===== src/rtl/dbg_capture_trigger_if.sv =====
// ---------------------------------------------------------------------------
// dbg_capture_trigger_if
// Write port of the debug capture RAM.
//   mem_we    : write enable for this cycle
//   mem_addr  : word address to write
//   mem_wdata : trace word to store
// Modports:
//   master : the trigger stage, which drives the write port
//   slave  : the capture RAM, which receives the writes
// ---------------------------------------------------------------------------
interface dbg_capture_trigger_if #(
  parameter int DATA_WIDTH = 256,
  parameter int ADDR_WIDTH = 9
);
  logic                  mem_we;
  logic [ADDR_WIDTH-1:0] mem_addr;
  logic [DATA_WIDTH-1:0] mem_wdata;

  modport master (output mem_we, output mem_addr, output mem_wdata);
  modport slave  (input  mem_we, input  mem_addr, input  mem_wdata);
endinterface


===== src/rtl/dbg_capture_trigger.sv =====
// ---------------------------------------------------------------------------
// dbg_capture_trigger
// Trigger and qualification stage in front of the debug capture RAM. Trace
// words go into a circular pre-trigger buffer. A masked compare or an
// external trigger stops the pre-trigger phase. A programmable number of
// post-trigger samples is then recorded, and the capture stops.
//
// Ports:
//   clk, rst          capture clock, synchronous active-high reset
//   arm_i, abort_i    single-cycle pulses: start / cancel a capture
//   trig_mask_i       compare mask (1 = bit participates)
//   trig_value_i      compare value
//   trig_ext_i        external trigger, qualified by sample_valid_i
//   post_count_i      samples to record after the trigger sample
//   sample_i          trace word
//   sample_valid_i    trace word is valid this cycle
//   mem               capture RAM write port (master side)
//   state_o           0=IDLE 1=PRE 2=POST 3=DONE
//   triggered_o       trigger seen in this capture
//   trig_addr_o       RAM address that holds the trigger sample
//   wrapped_o         write pointer has wrapped at least once
//   oldest_addr_o     address of the oldest valid sample
//   done_o            capture complete
// ---------------------------------------------------------------------------
module dbg_capture_trigger #(
  parameter int DATA_WIDTH = 256,
  parameter int ADDR_WIDTH = 9
) (
  input  logic                  clk,
  input  logic                  rst,
  input  logic                  arm_i,
  input  logic                  abort_i,
  input  logic [DATA_WIDTH-1:0] trig_mask_i,
  input  logic [DATA_WIDTH-1:0] trig_value_i,
  input  logic                  trig_ext_i,
  input  logic [ADDR_WIDTH-1:0] post_count_i,
  input  logic [DATA_WIDTH-1:0] sample_i,
  input  logic                  sample_valid_i,
  dbg_capture_trigger_if.master mem,
  output logic [1:0]            state_o,
  output logic                  triggered_o,
  output logic [ADDR_WIDTH-1:0] trig_addr_o,
  output logic                  wrapped_o,
  output logic [ADDR_WIDTH-1:0] oldest_addr_o,
  output logic                  done_o
);

  typedef enum logic [1:0] {
    ST_IDLE = 2'd0,
    ST_PRE  = 2'd1,
    ST_POST = 2'd2,
    ST_DONE = 2'd3
  } state_t;

  state_t                r_state;
  logic [ADDR_WIDTH-1:0] r_wr_ptr;
  logic [ADDR_WIDTH-1:0] r_post_cnt;
  logic [ADDR_WIDTH-1:0] r_trig_addr;
  logic                  r_triggered;
  logic                  r_wrapped;
  logic                  r_mem_we;
  logic [ADDR_WIDTH-1:0] r_mem_addr;
  logic [DATA_WIDTH-1:0] r_mem_wdata;

  logic [DATA_WIDTH-1:0] w_bit_miss;
  logic                  w_match;
  logic                  w_write;

  // Per-bit disagreement with the compare value, restricted to masked-in bits.
  for (genvar gi = 0; gi < DATA_WIDTH; gi++) begin : g_cmp
    assign w_bit_miss[gi] = (sample_i[gi] ^ trig_value_i[gi]) & trig_mask_i[gi];
  end

  assign w_match = sample_valid_i & ((~|w_bit_miss) | trig_ext_i);

  // A sample that arrives in the same cycle as abort is dropped.
  assign w_write = sample_valid_i & ~abort_i &
                   ((r_state == ST_PRE) | (r_state == ST_POST));

  always_ff @(posedge clk) begin
    if (rst) begin
      r_state     <= ST_IDLE;
      r_wr_ptr    <= '0;
      r_post_cnt  <= '0;
      r_trig_addr <= '0;
      r_triggered <= 1'b0;
      r_wrapped   <= 1'b0;
      r_mem_we    <= 1'b0;
      r_mem_addr  <= '0;
      r_mem_wdata <= '0;
    end else begin
      r_mem_we <= 1'b0;

      if (w_write) begin
        r_mem_we    <= 1'b1;
        r_mem_addr  <= r_wr_ptr;
        r_mem_wdata <= sample_i;
        r_wr_ptr    <= r_wr_ptr + ADDR_WIDTH'(1);
        // All-ones is DEPTH-1 for any address width.
        if (r_wr_ptr == '1) begin
          r_wrapped <= 1'b1;
        end
      end

      if (abort_i) begin
        // Status and pointer are kept so they stay readable after a cancel.
        r_state <= ST_IDLE;
      end else begin
        unique case (r_state)
          ST_IDLE, ST_DONE: begin
            if (arm_i) begin
              r_state     <= ST_PRE;
              r_wr_ptr    <= '0;
              r_triggered <= 1'b0;
              r_wrapped   <= 1'b0;
              r_trig_addr <= '0;
            end
          end
          ST_PRE: begin
            if (w_match) begin
              r_trig_addr <= r_wr_ptr;
              r_triggered <= 1'b1;
              r_post_cnt  <= post_count_i;
              r_state     <= (post_count_i == '0) ? ST_DONE : ST_POST;
            end
          end
          ST_POST: begin
            if (sample_valid_i) begin
              r_post_cnt <= r_post_cnt - ADDR_WIDTH'(1);
              if (r_post_cnt == ADDR_WIDTH'(1)) begin
                r_state <= ST_DONE;
              end
            end
          end
          default: r_state <= ST_IDLE;
        endcase
      end
    end
  end

  assign mem.mem_we    = r_mem_we;
  assign mem.mem_addr  = r_mem_addr;
  assign mem.mem_wdata = r_mem_wdata;

  assign state_o       = r_state;
  assign triggered_o   = r_triggered;
  assign trig_addr_o   = r_trig_addr;
  assign wrapped_o     = r_wrapped;
  // Before the first wrap the buffer fills from address 0 upward.
  assign oldest_addr_o = r_wrapped ? r_wr_ptr : '0;
  assign done_o        = (r_state == ST_DONE);

endmodule

===== src/flat_wrapper.sv =====
// flat-port wrapper written by rule: the top's interface ports become plain ports
module dbg_capture_trigger_flat 
#(
  parameter int DATA_WIDTH = 256,
  parameter int ADDR_WIDTH = 9
)
  (clk, rst, arm_i, abort_i, trig_mask_i, trig_value_i, trig_ext_i, post_count_i, sample_i, sample_valid_i, state_o, triggered_o, trig_addr_o, wrapped_o, oldest_addr_o, done_o, mem_mem_we, mem_mem_addr, mem_mem_wdata);
  dbg_capture_trigger_if #(.DATA_WIDTH(DATA_WIDTH), .ADDR_WIDTH(ADDR_WIDTH)) mem_i ();
  input  logic clk;
  input  logic rst;
  input  logic arm_i;
  input  logic abort_i;
  input  logic [DATA_WIDTH-1:0] trig_mask_i;
  input  logic [DATA_WIDTH-1:0] trig_value_i;
  input  logic trig_ext_i;
  input  logic [ADDR_WIDTH-1:0] post_count_i;
  input  logic [DATA_WIDTH-1:0] sample_i;
  input  logic sample_valid_i;
  output logic [1:0] state_o;
  output logic triggered_o;
  output logic [ADDR_WIDTH-1:0] trig_addr_o;
  output logic wrapped_o;
  output logic [ADDR_WIDTH-1:0] oldest_addr_o;
  output logic done_o;
  output wire logic [$bits(mem_i.mem_we)-1:0] mem_mem_we;
  output wire logic [$bits(mem_i.mem_addr)-1:0] mem_mem_addr;
  output wire logic [$bits(mem_i.mem_wdata)-1:0] mem_mem_wdata;
  assign mem_mem_we = mem_i.mem_we;
  assign mem_mem_addr = mem_i.mem_addr;
  assign mem_mem_wdata = mem_i.mem_wdata;
  dbg_capture_trigger #(.DATA_WIDTH(DATA_WIDTH), .ADDR_WIDTH(ADDR_WIDTH)) u_core (.clk(clk), .rst(rst), .arm_i(arm_i), .abort_i(abort_i), .trig_mask_i(trig_mask_i), .trig_value_i(trig_value_i), .trig_ext_i(trig_ext_i), .post_count_i(post_count_i), .sample_i(sample_i), .sample_valid_i(sample_valid_i), .mem(mem_i), .state_o(state_o), .triggered_o(triggered_o), .trig_addr_o(trig_addr_o), .wrapped_o(wrapped_o), .oldest_addr_o(oldest_addr_o), .done_o(done_o));
endmodule

===== config.mk =====
export PLATFORM = ihp-sg13g2
export DESIGN_NAME = dbg_capture_trigger_flat
export DESIGN_NICKNAME = d
export VERILOG_FILES = /design/src/rtl/dbg_capture_trigger_if.sv /design/src/rtl/dbg_capture_trigger.sv /design/src/flat_wrapper.sv
export SDC_FILE = /design/constraint.sdc
export NUM_CORES = 1
export LEC_CHECK = 0
export BUFFER_PORTS_ARGS = -buffer_cell sg13g2_buf_4
export CAP_MARGIN = 20
export CORE_AREA = 35 35 333 336
export DETAILED_ROUTE_END_ITERATION = 8
export DIE_AREA = 0 0 368 371
export GPL_ROUTABILITY_DRIVEN = 0
export PLACE_DENSITY = 0.72
export SETUP_SLACK_MARGIN = 0.05
export SYNTH_ARGS = -nofsm -noshare
export SYNTH_HDL_FRONTEND = slang
export SYNTH_SLANG_ARGS = --single-unit
export TNS_END_PERCENT = 100

===== constraint.sdc =====
create_clock -name clk -period 2.5 [get_ports clk]
set_input_delay 0.375 -clock clk [delete_from_list [all_inputs] [get_ports clk]]
set_output_delay 0.375 -clock clk [all_outputs]
set_load 0.02 [all_outputs]

* After elaboration in Yosys (flattened, before gate mapping) *
Cells that the tools add are included.

storage, ports and cells
  bits of input ports = 783
  register bits after elaboration = 297
  output and inout port bits = 289
  logic and storage cells = 575

cells by class
  muxes and demuxes = 26
  add/subtract/negate cells = 2
  bitwise logic cells = 518
  reduce and logical (&&, ||, !) cells = 11
  eq/ne operators = 9

operators by type and width
  operator                                               count
  bitwise AND 1 bit                                      259
  OR reduction 256 bit                                   1
  bitwise XOR 1 bit                                      256
  2-to-1 mux 9 bit                                       9
  one-hot mux 9 bit (2 select lines)                     2
  AND reduction 4 bit                                    3
  adder 9 x 1 -> 9 bit, second input constant            1
  equality test 9 x 1 -> 1 bit, second input constant    1
  equality test 9 bit, second input constant             1
  zero test 9 bit                                        1
  2-to-1 mux 1 bit                                       9
  subtractor 9 x 1 -> 9 bit, second input constant       1
  2-to-1 mux 2 bit                                       4
  inequality test 2 bit, second input constant           3
  one-hot mux 2 bit (3 select lines)                     1
  equality test 2 bit, second input constant             2
  nonzero test 2 bit                                     2
  OR reduction 2 bit                                     2
  equality test 2 x 1 -> 1 bit, second input constant    1
  zero test 2 bit                                        1
  inequality test 2 x 1 -> 1 bit, second input constant  1
  OR 1 bit                                               2
  one-hot mux 1 bit (2 select lines)                     1
  zero test 1 bit                                        1
  NOT 1 bit                                              1

* Depth between registers and ports, before layout *
Gate-level depths: netlist (run 1).

  depth in word-level cells = 8
  gate-level depth with buffers = 11
  mapped depth without buffers = 8

* Worst setup path before layout (run 1) *
No wires, ideal clock.

  path type = input-to-reg
  from = in sample_i[10]
  to = reg u_core.r_post_cnt[8]
  buffers on the path = 2
  stages on the path = 10
  library setup time = 128 ps
  required time = 2372 ps
  arrival = 1473 ps
  path slack = 899 ps
  cell sequence = xor2_1 > a22oi_1 > nand4_1 > nor4_2 > nand4_1 > o21ai_1 > buf_4 > o21ai_1 > buf_8 > o21ai_1

on the way
  cells in the longest elaborated chain, start to end = 8

ends and longest elaborated chain
  what                                             RTL line                    text
  from (decl)                                      flat_wrapper.sv:17          input logic [DATA_WIDTH-1:0] sample_i;
  bitwise XOR 1 bit                                dbg_capture_trigger.sv:71   assign w_bit_miss[gi] = (sample_i[gi] ^ trig_value_i[gi]) & trig_mask_i[gi];
  bitwise AND 1 bit                                dbg_capture_trigger.sv:71
  OR reduction 256 bit                             dbg_capture_trigger.sv:74   assign w_match = sample_valid_i & ((~|w_bit_miss) | trig_ext_i);
  zero test 1 bit                                  dbg_capture_trigger.sv:74
  OR 1 bit                                         dbg_capture_trigger.sv:74
  bitwise AND 1 bit                                dbg_capture_trigger.sv:74
  inequality test 2 x 1 -> 1 bit (no source line)  --
  AND reduction 4 bit (no source line)             --
  to (signal assigned)                             dbg_capture_trigger.sv:123  r_post_cnt <= post_count_i;
  to (signal assigned)                             dbg_capture_trigger.sv:129  r_post_cnt <= r_post_cnt - ADDR_WIDTH'(1);
  to (decl)                                        dbg_capture_trigger.sv:57   logic [ADDR_WIDTH-1:0] r_post_cnt;

Every way passes these cells.
A chain may end at the register's enable or synchronous reset.

* Worst setup path in the final report (run 1) *
  from = in sample_i[158]
  to = reg u_core.r_post_cnt[1]

Same word-level chain as after synthesis.

==> impl_metrics.toml, run 1 <==
[setup_path]
worst-path-max-fanout = 8
reg2reg_from = "u_core.state_o[0]"
rr_endpoint = "u_core.mem.mem_wdata[19]"
required_ns = 2.65
path_class = "input pin to flop"
reg2reg_depth = 7
start_kind = "input pin"
crit_arrival_ns = 2.46
critical_path.endpoint_type = "flop"
r2r_slack_ns = 0.80

[layout]
final_cell_mix = "buf_4, nand2_1, dfrbpq_1, tiehi, a21oi_1"
drive_gt1_frac = 0.349
area.growth.synth_to_final_pct = 70.0
layout.cells.non_filler = 3291
antenna_cells = 0
design_area_sq_mm = 0.0494
fillers = 4761
final_common_cell = "buf_4"
nets = 4072

[clocking]
insertion_delay_ns = 0.28
cts-root-buf = "buf_16"
clock-sinks = 297
cts_tree = "done"
hold_buffers = 0
numCtsBuffers = 47
cts_buffer_depth = 3
clkTransAtPathRegs_ns = 0.03
htree_levels = 3

[timing]
fmax_mhz = 432
clock-skew-final_ns = 0.00667
finalHoldViolCount = 0
hold_slack_ns = 0.239
slew_headroom = 0.782
tightest_slew_ns = 0.546
timing.final.crit_share = 0.926
rsz0062_at_grt = "yes"
drv_fanout = 0
setup_viol = 0
drv_slew = 0
period_needed_ns = 2.32

[global_route]
grt_max_degree = 9
grtUsageTotal = 0.164
grt_antenna_before_repair = 0
grt_first_pass_wirelength_um = 225000
grt-ovfl-total = 0
grt_pass1_vias = 19100

[power]
switchingPower_uw = 2490
peakVddDrop_mv = 14.4
internal_power_uw = 10300
p_per_area_mw_per_mm2 = 259
cellLeakagePower_uw = 2.81
seq_power_share = 0.511
swShare = 0.194
clkPwrFrac = 0.352
power_frac_comb = 0.136

[routing]
via_count = 19500
drt-total-wl_um = 180000
ant_nets = 0
dr.pass1.iters = 5
drt_iter0_markers = 1790
wire_per_inst_um = 54.6
routed_via_density = 5.93
drc = 0

[synth]
synth.avg_cell_area_sq_um = 16.0
synthesis.area_sq_mm = 0.0291
synth_comb_area_leader = "simple AND/OR/NAND/NOR gates"
synthSimpleGateAreaFrac = 0.181
ys_seq_area_frac = 0.500
synth_cell_types = 32
ys_seq_elements = 297
yosys_warnings = 1
synth_compound_area_frac = 0.148
syn-instance-count = 1821
synth-xor-area-share = 0.132
synth_mux_area_frac = 0

[floorplanning]
start_util = 0.331
io_pins = 1072
core_region_area_sq_mm = 0.0877
std_cell_rows = 78
dieArea_sq_mm = 0.137
die_w_um = 368
taps = 0
die_h_um = 371

[place]
place_hpwl_um = 165000
place_area_sq_mm = 0.0471
portBuffers = 1071
place_inst = 3239

[status]
outcome = "complete, no violations"

[hold_path]
hold-path-cell-count = 2
hold_end = "u_core.state_o[0]"
hp-class = "input pin to flop"
holdCritStartpoint = "abort_i"

[run]
max-cap-violations = 0
-- metrics by stage --
step / util / setup slack, ns / setup TNS [ns] / total power (uW)
after floorplan: - / 0.899 / 0 / 7100
after global placement: 0.537 / -0.255 / -4.73 / 8310
after detailed placement: 0.537 / -0.269 / -4.74 / 8330
after CTS: 0.563 / 0.0561 / 0 / 12800
after global routing: 0.564 / -0.0413 / -0.177 / 13100
final: 0.564 / 0.184 / 0 / 12800
-- what timing repair did --
action	CTS	global route
resized for setup	1	3
setup buffers	0	1
pin swaps	5	12
setup endpoints to repair	2	17
-- registers in the layout, indices dropped and copies added, names as in the netlist --
| name | cells |
|---|---|
| u_core.state_o | 2 |
| u_core.wrapped_o | 1 |
| u_core.mem.mem_addr | 9 |
| u_core.triggered_o | 1 |
| u_core.mem.mem_we | 1 |
| u_core.r_post_cnt | 9 |
| u_core.trig_addr_o | 9 |
| u_core.r_wr_ptr | 9 |
| u_core.mem.mem_wdata | 256 |
-- cells in the mapped netlist --
cell type  number  area share
nor2_1         32      0.0080
or2_2           1     0.00037
buf_16          1      0.0016
or2_1           6      0.0019
nor2b_1         1     0.00031
nand2_2         1     0.00037
nor4_2          8      0.0060
dfrbpq_1      297        0.50
buf_2           6      0.0019
o21ai_1        32       0.010
buf_8           5      0.0041
a221oi_1        1     0.00050
a21oi_1       282       0.088
buf_4           2      0.0010
nor2_2          1     0.00037
nand2_1       538        0.13
nor4_1          3      0.0011
buf_1         105       0.026
nand2b_1        4      0.0012
nand4_1        34       0.013
inv_1          20      0.0037
and2_1         10      0.0031
nor3_1         13      0.0041
xnor2_1         4      0.0020
a22oi_1       130       0.049
nand2b_2        1     0.00050
and4_2          1     0.00056
nand3_1        17      0.0053
a21o_1          2     0.00087
xor2_1        261        0.13
and4_1          1     0.00050
tiehi           1     0.00025
-- logic make-up after synthesis --
kind of cell / count (synthesis)
AND/OR/NAND/NOR: 672
buffers and inverters: 139
XOR/XNOR: 265
AO/OA/AOI/OAI: 447
other: 1
flip-flops: 297
-- metal layers --
metal / GRT usage / vias to the layer above / wire length [um]
Metal1: - / 9028 / -
Metal2: 0.375 / 9613 / 86000
Metal3: 0.277 / 809 / 83900
Metal4: 0.00959 / 51 / 8080
Metal5: 0.00490 / - / 1590
-- critical path: stages --
cell	delay [ns]
buf_4	0.06
xor2_1	0.10
a22oi_1	0.25
nand4_1	0.39
nor4_2	0.29
nand4_1	0.30
o21ai_1	0.24
buf_8	0.14
o21ai_1	0.08
buf_4	0.12
o21ai_1	0.10
-- layout make-up --
class	instances	area, sq um	area share
timing repair buffer	1242	17000	0.343
sequential	297	14500	0.294
clock inverter	1	5.44	0.000110
multi-input combinational	1384	13400	0.271
inverter	20	109	0.00220
clock buffer	50	2270	0.0459
tie	297	2160	0.0436
-- power by group through the flow --
stage / Sequential, uW / Combinational, uW / Clock [uW]
2_1_floorplan: 6640 / 462 / 0
6_report: 6560 / 1750 / 4520
5_1_grt: 6560 / 1850 / 4670
4_1_cts: 6560 / 1720 / 4480
3_5_place_dp: 6610 / 1720 / 0
3_3_place_gp: 6610 / 1700 / 0
-- how the worst max path moves through the flow --
stage / from / end / slack, ns / cells after the start
2_1_floorplan: sample_i[10] / u_core.r_post_cnt[8] / 0.90 / 10
3_3_place_gp: sample_i[203] / u_core.r_post_cnt[1] / -0.25 / 12
3_5_place_dp: sample_i[104] / u_core.trig_addr_o[8] / -0.27 / 12
4_1_cts: sample_i[104] / u_core.trig_addr_o[1] / 0.06 / 12
5_1_grt: sample_i[104] / u_core.r_post_cnt[1] / -0.04 / 12
6_report: sample_i[158] / u_core.r_post_cnt[1] / 0.18 / 11
Power figures use the tool's default switching activity.
==> inputs of run 2 (changes only) <==
--- a/config.mk
+++ b/config.mk
@@ -7,11 +7,12 @@
 export LEC_CHECK = 0
 export BUFFER_PORTS_ARGS = -buffer_cell sg13g2_buf_4
 export CAP_MARGIN = 20
-export CORE_AREA = 35 35 333 336
+export CORE_AREA = 35 35 331 334
+export CTS_BUF_LIST = sg13g2_buf_4
 export DETAILED_ROUTE_END_ITERATION = 8
-export DIE_AREA = 0 0 368 371
+export DIE_AREA = 0 0 366 369
 export GPL_ROUTABILITY_DRIVEN = 0
-export PLACE_DENSITY = 0.72
+export PLACE_DENSITY = 0.73
 export SETUP_SLACK_MARGIN = 0.05
 export SYNTH_ARGS = -nofsm -noshare
 export SYNTH_HDL_FRONTEND = slang
==> impl_metrics.toml, run 2 (synthesized netlist as in run 1, its figures left out) <==
[timing]
drv_fanout = 1
finalSetupTns_ns = 0
period_needed_ns = 2.41
finalHoldViolCount = 0
timing.final.crit_share = 0.962
clock-skew-final_ns = 0.0245
rsz0062_at_grt = "no"
fmax_mhz = 416
drv_slew = 0
slew_headroom = 0.778
tightest_slew_ns = 0.557
setup_viol = 0

[setup_path]
cpPeakStageDelay_ns = 0.43
crit_arrival_ns = 2.78
worst-path-max-fanout = 8
required_ns = 2.87
cp_slowest_cell = "a22oi_1"
path_class = "input pin to flop"
start_kind = "input pin"
critical_path.endpoint_type = "flop"
crit_chain = "dlygate4sd3_1 -> buf_4 -> xor2_1 -> a22oi_1 -> nand4_1 -> nor4_2 -> nand4_1 -> buf_4 -> o21ai_1 -> buf_8 -> o21ai_1 -> buf_4 -> o21ai_1"

[layout]
layout.cells.non_filler = 3585
antenna_cells = 0
largest_reg_flops = 256
area.growth.synth_to_final_pct = 79.7
drive_gt1_frac = 0.332
nets = 4334
design_area_sq_mm = 0.0523
final_cell_mix = "buf_4, nand2_1, dfrbpq_1, tiehi, a21oi_1"
final_common_cell = "buf_4"

[status]
violations = "max-fanout violations"
outcome = "finished, violations left"

[clocking]
insertion_delay_ns = 0.53
cts-root-buf = "buf_4"
clock-sinks = 297
cts_resized = 0
cts_tree = "done"
cts_buffer_depth = 3
numCtsBuffers = 75
htree_levels = 4
clkTransAtPathRegs_ns = 0.05

[hold_path]
hp-class = "input pin to flop"

[floorplanning]
die_h_um = 369
taps = 0
io_pins = 1072
dieArea_sq_mm = 0.135
std_cell_rows = 78
core_region_area_sq_mm = 0.0872
start_util = 0.334
die_w_um = 366

[routing]
drt-total-wl_um = 193000
ant_nets = 0
wire_per_inst_um = 53.8
via_count = 21900
dr.pass1.iters = 5
drt_iter0_markers = 2248
routed_via_density = 6.09
drc = 0

[place]
place_inst = 3244
place_hpwl_um = 169000
portBuffers = 1071
place_area_sq_mm = 0.0471

[global_route]
grt_pass1_vias = 19900
grt_first_pass_wirelength_um = 233000
grt-ovfl-total = 0
grt_antenna_before_repair = 2
grtUsageTotal = 0.173
grt_max_degree = 17

[power]
p_per_area_mw_per_mm2 = 215
finalPower_uw = 11200
peakVddDrop_mv = 7.62
cellLeakagePower_uw = 2.67

[run]
max-cap-violations = 0
run 2: changes by cell type in the layout (fill, tap and decap cells not counted), sizes merged:
| cell | change |
|---|---|
| buf | +35 |
| dlygate4sd3 | +230 |
| inv | +29 |
run 2: area by class of cell:
class,count,area (sq um)
Timing Repair Buffer,1476,20700
Inverter,20,109
Clock inverter,30,187
Sequential cell,297,14500
Tie cell,297,2160
Clock buffer,81,1180
Multi-Input combinational cell,1384,13400
Fill cell,4428,34900
run 2: metrics by stage:
| stage | hold slack, ns | setup slack, ns | utilization |
|---|---|---|---|
| 2_1_floorplan | 0.276 | 0.899 | - |
| 5_1_grt | -0.00129 | 0.0558 | 0.599 |
| 4_1_cts | 0.000110 | 0.0594 | 0.574 |
| 6_report | 0.0553 | 0.0945 | 0.599 |
| 3_3_place_gp | 0.287 | -0.198 | 0.541 |
| 3_5_place_dp | 0.293 | -0.238 | 0.541 |
run 2: power by group:
part	internal, uW	total, uW	switching (uW)
Combinational	1090	2040	957
Sequential	6490	6530	31.9
Clock	1240	2670	1430
run 2: worst paths after layout:
kind / startpoint / to / slack [ns] / depth (start not counted)
setup / recovery: sample_i[129] / u_core.r_post_cnt[2] / 0.09 / 13
hold / removal: sample_i[94] / u_core.mem.mem_wdata[94] / 0.06 / 3
setup reg to reg: u_core.state_o[1] / u_core.mem.mem_wdata[169] / 0.68 / 7
hold reg to reg: u_core.trig_addr_o[5] / u_core.trig_addr_o[5] / 0.30 / 2
run 2: critical path: cells and delay by family:
family | cells | cell delay [ns]
buffers and inverters | 5 | 0.81
AOI/OAI and AO/OA | 4 | 0.75
xor gates and xnor gates | 1 | 0.19
and+or+nand+nor | 3 | 0.64
run 2: metal layers:
| layer | up-vias | routed length, um | track usage |
|---|---|---|---|
| Metal1 | 9584 | - | - |
| Metal2 | 10700 | 88800 | 0.396 |
| Metal3 | 1452 | 86200 | 0.286 |
| Metal4 | 154 | 15300 | 0.0176 |
| Metal5 | - | 2500 | 0.00400 |
run 2: timing repair:
| item | in CTS | in global routing |
|---|---|---|
| hold endpoints to repair | 95 | 135 |
| setup endpoints to repair | 0 | 0 |
| setup buffers | 0 | 0 |
| hold buffers | 95 | 135 |
==> inputs of run 3 (changes only) <==
--- a/config.mk
+++ b/config.mk
@@ -7,12 +7,12 @@
 export LEC_CHECK = 0
 export BUFFER_PORTS_ARGS = -buffer_cell sg13g2_buf_4
 export CAP_MARGIN = 20
-export CORE_AREA = 35 35 331 334
+export CORE_AREA = 35 35 333 336
 export CTS_BUF_LIST = sg13g2_buf_4
 export DETAILED_ROUTE_END_ITERATION = 8
-export DIE_AREA = 0 0 366 369
+export DIE_AREA = 0 0 368 371
 export GPL_ROUTABILITY_DRIVEN = 0
-export PLACE_DENSITY = 0.73
+export PLACE_DENSITY = 0.72
 export SETUP_SLACK_MARGIN = 0.05
 export SYNTH_ARGS = -nofsm -noshare
 export SYNTH_HDL_FRONTEND = slang
==> constraint.sdc (replaced) <==
create_clock -name clk -period 2.6 [get_ports clk]
set_input_delay 0.39 -clock clk [delete_from_list [all_inputs] [get_ports clk]]
set_output_delay 0.39 -clock clk [all_outputs]
set_load 0.02 [all_outputs]
==> impl_metrics.toml, run 3 (synthesized netlist as in run 1, its figures left out) <==
[power]
peakVddDrop_mv = 5.62
p_per_area_mw_per_mm2 = 208
finalPower_uw = 10600
cellLeakagePower_uw = 2.74

[setup_path]
r2r_slack_ns = 0.79
reg2reg_from = "u_core.state_o[0]"
crit_arrival_ns = 2.87
reg2reg_depth = 9
crit_buf_inv = 4
start_kind = "input pin"
cpPeakStageDelay_ns = 0.38
crit_chain = "dlygate4sd3_1 -> buf_4 -> xor2_1 -> a22oi_1 -> nand4_1 -> nor4_2 -> nand4_1 -> o21ai_1 -> buf_4 -> buf_1 -> nand3_1 -> o21ai_1"
required_ns = 2.96
cp_slowest_cell = "nand4_1"
critical_path.endpoint_type = "flop"
worst-path-max-fanout = 8
path_class = "input pin to flop"
rr_endpoint = "u_core.mem.mem_wdata[130]"
path_delay_family = "simple AND/OR/NAND/NOR gates"

[global_route]
grtUsageTotal = 0.164
grt_max_degree = 17
grt_antenna_before_repair = 0
grt_pass1_vias = 19300
grt-ovfl-total = 0
grt_first_pass_wirelength_um = 224000

[layout]
final_cell_mix = "buf_4, nand2_1, dfrbpq_1, tiehi, a21oi_1"
final_common_cell = "buf_4"
fillers = 4601
largest_reg_flops = 256
fin_util = 0.582
antenna_cells = 0
drive_gt1_frac = 0.340
area.growth.synth_to_final_pct = 75.7
nets = 4258

[timing]
tightest_slew_ns = 0.448
slew_headroom = 0.821
timing.final.crit_share = 0.964
finalHoldViolCount = 0
fmax_mhz = 399
clock-skew-final_ns = 0.0279
drv_slew = 0
drv_fanout = 1
setup_viol = 0
period_needed_ns = 2.51
rsz0062_at_grt = "no"

[place]
place_hpwl_um = 165000
portBuffers = 1071

[clocking]
clock-sinks = 297
cts_buffer_depth = 3
insertion_delay_ns = 0.52
postCtsSetupBuffers = 0
cts-root-buf = "buf_4"
cts_tree = "done"
numCtsBuffers = 75
htree_levels = 4
clkTransAtPathRegs_ns = 0.05

[run]
max-cap-violations = 0

[floorplanning]
start_util = 0.331
io_pins = 1072
std_cell_rows = 78
taps = 0
core_region_area_sq_mm = 0.0877
die_h_um = 371
die_w_um = 368
dieArea_sq_mm = 0.137

[routing]
wire_per_inst_um = 52.4
ant_nets = 0
via_count = 20800
dr.pass1.iters = 5
drc = 0
routed_via_density = 5.94
drt-total-wl_um = 183000
drt_iter0_markers = 2027

[status]
violations = "max-fanout violations"
outcome = "finished, violations left"

[hold_path]
hold_end = "u_core.mem.mem_wdata[203]"
hp-class = "input pin to flop"
hold-path-cell-count = 3
holdCritStartpoint = "sample_i[203]"
run 3: changes by cell type in the layout (fill, tap and decap cells not counted), sizes merged:
cell,delta
buf,-14
dlygate4sd3,-62
inv,-8
run 3: stage by stage:
stage | hold slack, ns | area [sq um] | instances | setup WS (ns) | TNS [ns]
2_1_floorplan | 0.276 | 31200 | 2117 | 0.984 | 0
3_3_place_gp | 0.286 | 47000 | 3230 | 0.0568 | 0
3_5_place_dp | 0.293 | 47000 | 3230 | -0.0120 | -0.0120
4_1_cts | 0.000251 | 48400 | 3338 | 0.501 | 0
5_1_grt | -0.0112 | 51100 | 3501 | 0.0508 | 0
6_report | 0.0704 | 51100 | 3501 | 0.0940 | 0
run 3: worst max-delay path by stage:
stage,start,to,slack [ns],cells past startpoint
final,sample_i[220],u_core.trig_addr_o[7],0.09,12
after global routing,sample_i[162],u_core.trig_addr_o[7],0.05,12
after CTS,sample_i[29],u_core.trig_addr_o[7],0.50,12
after detailed placement,sample_i[162],u_core.trig_addr_o[7],-0.01,11
after global placement,sample_i[162],u_core.trig_addr_o[1],0.06,11
after floorplan,sample_i[10],u_core.r_post_cnt[8],0.98,10
run 3: area by class of cell:
| type | instances | area [sq um] | share of cell area |
|---|---|---|---|
| clock buffer | 81 | 1180 | 0.0230 |
| clock inverter | 22 | 134 | 0.00263 |
| inverter | 20 | 109 | 0.00213 |
| multi-input combinational | 1384 | 13400 | 0.262 |
| sequential | 297 | 14500 | 0.285 |
| tie | 297 | 2160 | 0.0422 |
| timing repair buffer | 1400 | 19600 | 0.383 |
run 3: per-layer routing:
layer   track usage  wire, um  vias up
Metal5      0.00382      1710        -
Metal4      0.00858      9660       74
Metal3        0.278     84400     1021
Metal2        0.376     87700    10300
Metal1            -         -     9419
run 3: worst reg2reg max path, delay by kind of cell, from the launching register on:
family | cells | stage delay [ns]
xor+xnor | 1 | 0.13
flops | 1 | 0.28
simple gates | 2 | 0.35
buf+inv | 5 | 0.85
compound gates | 1 | 0.08
run 3: report_power, final:
part | switching (uW) | internal [uW]
clock | 1330 | 1170
combinational | 861 | 991
sequential | 29.3 | 6250
total | 2220 | 8410
run 3: repair_timing:
action / CTS / global route
endpoints found under the hold margin: 5 / 163
gates resized for setup: 0 / 0
hold buffers: 5 / 163
